--- config.mk ---
export PLATFORM = ihp-sg13g2
export DESIGN_NAME = pes_elevator
export DESIGN_NICKNAME = d
export VERILOG_FILES = /design/src/rtl/pes_elevator.sv
export SDC_FILE = /design/constraint.sdc
export NUM_CORES = 1
export LEC_CHECK = 0
export ABC_AREA = 1
export BUFFER_PORTS_ARGS = -buffer_cell sg13g2_buf_4
export CORE_ASPECT_RATIO = 2
export CORE_MARGIN = 18
export CORE_UTILIZATION = 30
export CTS_BUF_LIST = sg13g2_buf_4 sg13g2_buf_8
export DETAILED_ROUTE_END_ITERATION = 10
export GPL_TIMING_DRIVEN = 0
export PLACE_DENSITY = 0.59
export RECOVER_POWER = 100
export SETUP_SLACK_MARGIN = 0.05
export SYNTH_ARGS = -nofsm -noshare
export SYNTH_HDL_FRONTEND = slang
export SYNTH_SLANG_ARGS = --single-unit
--- constraint.sdc ---
create_clock -name clk -period 4.1 [get_ports clk]
set_clock_uncertainty 0.1 [all_clocks]
set_input_delay 0.82 -clock clk [delete_from_list [all_inputs] [get_ports clk]]
set_output_delay 0.82 -clock clk [all_outputs]
set_load 0.02 [all_outputs]
--- src/rtl/pes_elevator.sv ---
// pes_elevator: single-car controller for an 8-floor shaft.
// The car moves one floor per clock toward a one-hot target floor.
// Motion stops while a door-timeout or overweight condition is present.
//
// Ports:
//   clk               - clock; all state updates on its rising edge
//   reset             - synchronous, active-high; loads the car position
//   request_floor     - target floor, one-hot (bit 0 = lowest floor)
//   in_current_floor  - initial car position, one-hot; used only during reset
//   over_time         - door held open too long; blocks motion
//   over_weight       - car overloaded; blocks motion
//   out_current_floor - registered car position, one-hot
//   direction         - registered travel direction (1 = up, 0 = down)
//   complete          - registered; the car is at the requested floor
//   door_alert        - registered copy of over_time
//   weight_alert      - registered copy of over_weight
module pes_elevator (
   input  logic       clk,
   input  logic       reset,
   input  logic [7:0] request_floor,
   input  logic [7:0] in_current_floor,
   input  logic       over_time,
   input  logic       over_weight,
   output logic [7:0] out_current_floor,
   output logic       direction,
   output logic       complete,
   output logic       door_alert,
   output logic       weight_alert
);

   typedef enum logic [1:0] {IDLE, UP, DOWN, HALT} state_t;

   state_t     state, state_nxt;
   logic [7:0] pos_nxt;
   logic       dir_nxt;
   logic       cmp_nxt;
   logic       req_valid;
   logic       blocked;

   // A floor bus is valid only when exactly one bit is set.
   function automatic logic is_onehot(input logic [7:0] b);
      return (b != 8'd0) && ((b & (b - 8'd1)) == 8'd0);
   endfunction

   assign req_valid = is_onehot(request_floor);
   assign blocked   = over_time | over_weight;

   always_comb begin
      state_nxt = state;
      pos_nxt   = out_current_floor;
      dir_nxt   = direction;
      cmp_nxt   = 1'b0;
      if (blocked) begin
         state_nxt = HALT;
         cmp_nxt   = req_valid && (out_current_floor == request_floor);
      end else if (!req_valid) begin
         state_nxt = IDLE;
      end else begin
         // With one-hot encoding, unsigned magnitude order matches floor order.
         if (request_floor > out_current_floor) begin
            pos_nxt   = out_current_floor << 1;
            dir_nxt   = 1'b1;
            state_nxt = UP;
         end else if (request_floor < out_current_floor) begin
            pos_nxt   = out_current_floor >> 1;
            dir_nxt   = 1'b0;
            state_nxt = DOWN;
         end else begin
            state_nxt = IDLE;
         end
         // Arrival is flagged on the same edge as the final step.
         cmp_nxt = (pos_nxt == request_floor);
      end
   end

   always_ff @(posedge clk) begin
      if (reset) begin
         out_current_floor <= is_onehot(in_current_floor) ? in_current_floor : 8'b0000_0001;
         direction         <= 1'b0;
         complete          <= 1'b0;
         door_alert        <= 1'b0;
         weight_alert      <= 1'b0;
         state             <= IDLE;
      end else begin
         out_current_floor <= pos_nxt;
         direction         <= dir_nxt;
         complete          <= cmp_nxt;
         door_alert        <= over_time;
         weight_alert      <= over_weight;
         state             <= state_nxt;
      end
   end

endmodule

==> metrics.txt <==
Die X 100.2 um; hold path cells 2; synthesized area 2471 sq um; Worst EP arrival 2.32 ns; residual DRC count 0; number of max-cap violations 0; clk sinks 12; CP dominant cell by count buf_1; most frequent cell after synthesis nand2_1; Switching Share 32.11%; Root Buffer buf_4; fin nets 304; worst reg2reg path depth 18; CTS tree built; crit end category flop; critical path class input pin to flop; Via-to-Cell Ratio 5.351; # resized after CTS 0; area occupied by multi-input gates 1624 sq um; Slew Viols, Final 0; gr usage total 5.008%; Yosys cell types 27; Post-Syn Instances 235; worst-skew pair later-pin latency 0.17 ns; first-pass GRT wire length 8877 um; Starting Density 31.03%; Synth top area share 23.79%; period utilisation layout 57.66%; Yosys reg bits 12; main area contributors after synthesis dfrbpq_1, nand2_1, nor2_1, nand3_1, nand2_2; Max-slew headroom 89.58%; layout cell share with drive strength beyond 1 18.09%; Hold Vio Cnt, Final 0; tap cells 0; Cell Pwr Density 126.1 nW/um^2; total negative slack 0 ns; Leakage Power 315.8 nW; FMAX 423.0 MHz; via count 1509; Final ANT Viol Nets 0; clock buffer count from CTS 3; initial antenna violation count 0; final worst path period need 2.364 ns; Main synth FF type dfrbpq_1; P_int 251.3 uW; RR Startpoint out_current_floor[6]$_DFFE_PP_; Max VDD drop 2345 uV; htree depth 1; largest net degree at the start of global routing 9; Clk network pwr share 14.1%; critical path's largest stage delay 0.25 ns; critical path fanouts, max 8; warnings from Yosys 1; total of fill cells in the finished design 580; R2R Setup Slk 2.27 ns; Gate power share 36.7%; Port Buffers 30; Sw Pwr 119.0 uW; Cell Rows 33; core area 7963 sq um; worst slew pin tran 0.2612 ns; # IOs 32; chip height 164.4 um; hpwl dp 4863 um; CTS Hold Bufs 0; RR Endpoint complete$_SDFF_PP0_; Hold Path Sink direction$_SDFFE_PP0P_; Synth area leader dfrbpq_1; Syn Area/Cell 10.52 sq um; Post-CTS Setup Inserts 0; post-place instance area 3008 sq um; worst hold path startpoint direction$_SDFFE_PP0P_; Register Area 587.9 sq um; Routed wire per std cell 19.84 um; drt total wl 5594 um; CP Data Required Time 4.05 ns; Longest Clk Path Bufs 2; DR iter-0 viols 81; max-fanout violation count 0; sequential area share after synthesis 23.79%; crit path cell chain buf_1 > inv_1 > nand4_1 > o21ai_1 > nand4_1 > nor3_1 > nor2_1 > buf_1 > buf_1 > nor2_1 > a22oi_1; RSZ-0062 raised after global routing false; Worst Hold Class flop to flop; Reg clk slew, reported paths 0.05 ns; vias in the first global route 1492; Pre-antenna DRT Iters 4; Worst path slowest cell nor3_1; n_diodes 0; WP buf/inv 4; Area Overhead vs Synth 18.94%; run status completed; Flop pwr share 49.2%; die footprint 16460 sq um; gr ovfl total 0; post-route cell area 2939 sq um; crit path launch type input pin; largest delay contributor family on the critical path simple AND/OR/NAND/NOR gates; Final Wtd Congestion 0.4719; Setup violations, final 0; Post-synth top cells nand2_1, nor2_1, nand3_1
## cells in the final DEF, fill, tap and decap left out
master    instances
o21ai_1           5
inv_4             3
nand2_2           9
a21oi_2           1
nor2_1           44
nand2b_1          2
nor2b_1           9
tiehi            12
a21o_1            2
xnor2_1           3
nor2_2            7
buf_1            19
nand4_1           3
nor2b_2           3
inv_2             6
xor2_1            1
a21oi_1           6
buf_4            21
nand3_1          21
nor3_1            7
nand2_1          61
buf_8             1
a22oi_1           6
inv_1            18
dfrbpq_1         12
## area by class of cell
cell class	count	area share (%)
timing repair buffer	33	12.35
inverter	27	5.926
tie	12	2.963
buffer	5	2.037
clock buffer	3	1.481
multi-input combinational	190	55.25
sequential	12	20.00
## worst max path at each step
stage	startpoint	end	cells past startpoint
after floorplan	request_floor[4]	complete$_SDFF_PP0_	14
after global placement	request_floor[1]	complete$_SDFF_PP0_	17
after detailed placement	request_floor[4]	complete$_SDFF_PP0_	16
after CTS	request_floor[4]	complete$_SDFF_PP0_	16
after global routing	request_floor[2]	out_current_floor[2]$_DFFE_PP_	11
final	request_floor[2]	out_current_floor[3]$_DFFE_PP_	11
## per-layer routing
layer | track usage [%] | part of all wire, % | wire [um]
Metal2 | 15.44 | 63 | 3544
Metal3 | 5.635 | 32 | 1792
Metal4 | 0 | 4.6 | 257
Metal5 | 0 | 0 | 0
## cell families (layout without fill, tap and decap cells)
group                  after synthesis  in the layout  share of synthesized area (%)
AND/OR/NAND/NOR                    166            166                          55.66
buffers and inverters               32             68                          9.619
AO/OA/AOI/OAI                       20             20                          8.288
flip-flops                          12             12                          23.79
XOR/XNOR                             4              4                          2.350
other                                1             12                         0.2937
## power groups by stage
stage          Clock [mW]  Combinational, mW  Sequential [mW]
2_1_floorplan           0             0.0882            0.189
3_3_place_gp            0              0.144            0.186
3_5_place_dp            0              0.145            0.185
4_1_cts            0.0537              0.146            0.183
5_1_grt            0.0565              0.153            0.184
6_report           0.0521              0.136            0.182
## through the flow
stage | cells | power [mW] | setup WS [ns] | util (%) | hold WS, ns
6_report | 282 | 0.3707 | 1.736 | 36.91 | 0.2189
5_1_grt | 282 | 0.3939 | 1.557 | 36.91 | 0.2521
4_1_cts | 282 | 0.3833 | 1.847 | 38.32 | 0.2251
3_5_place_dp | 279 | 0.3308 | 1.669 | 37.78 | 0.2115
3_3_place_gp | 276 | 0.3300 | 1.860 | 37.50 | 0.2140
2_1_floorplan | 246 | 0.2771 | 2.170 | - | 0.2426
## worst register-to-register path: stages (launching register included)
cell      delay [ns]
dfrbpq_1        0.24
inv_4           0.06
nand2_2         0.03
nand2_2         0.05
inv_2           0.03
nand2_2         0.05
nor2_2          0.12
nand2_2         0.08
nand2_1         0.08
buf_8           0.10
buf_1           0.15
nand3_1         0.13
nand2_1         0.08
nand2_1         0.05
nand2_1         0.05
nand3_1         0.11
nor2_1          0.09
nor2b_1         0.04
nor2b_1         0.06
## registers in the layout, summed over array words and instances (netlist names)
name and flops:
complete 1, door_alert 1, weight_alert 1, out_current_floor 8
direction 1
Power figures use the tool's default switching activity.
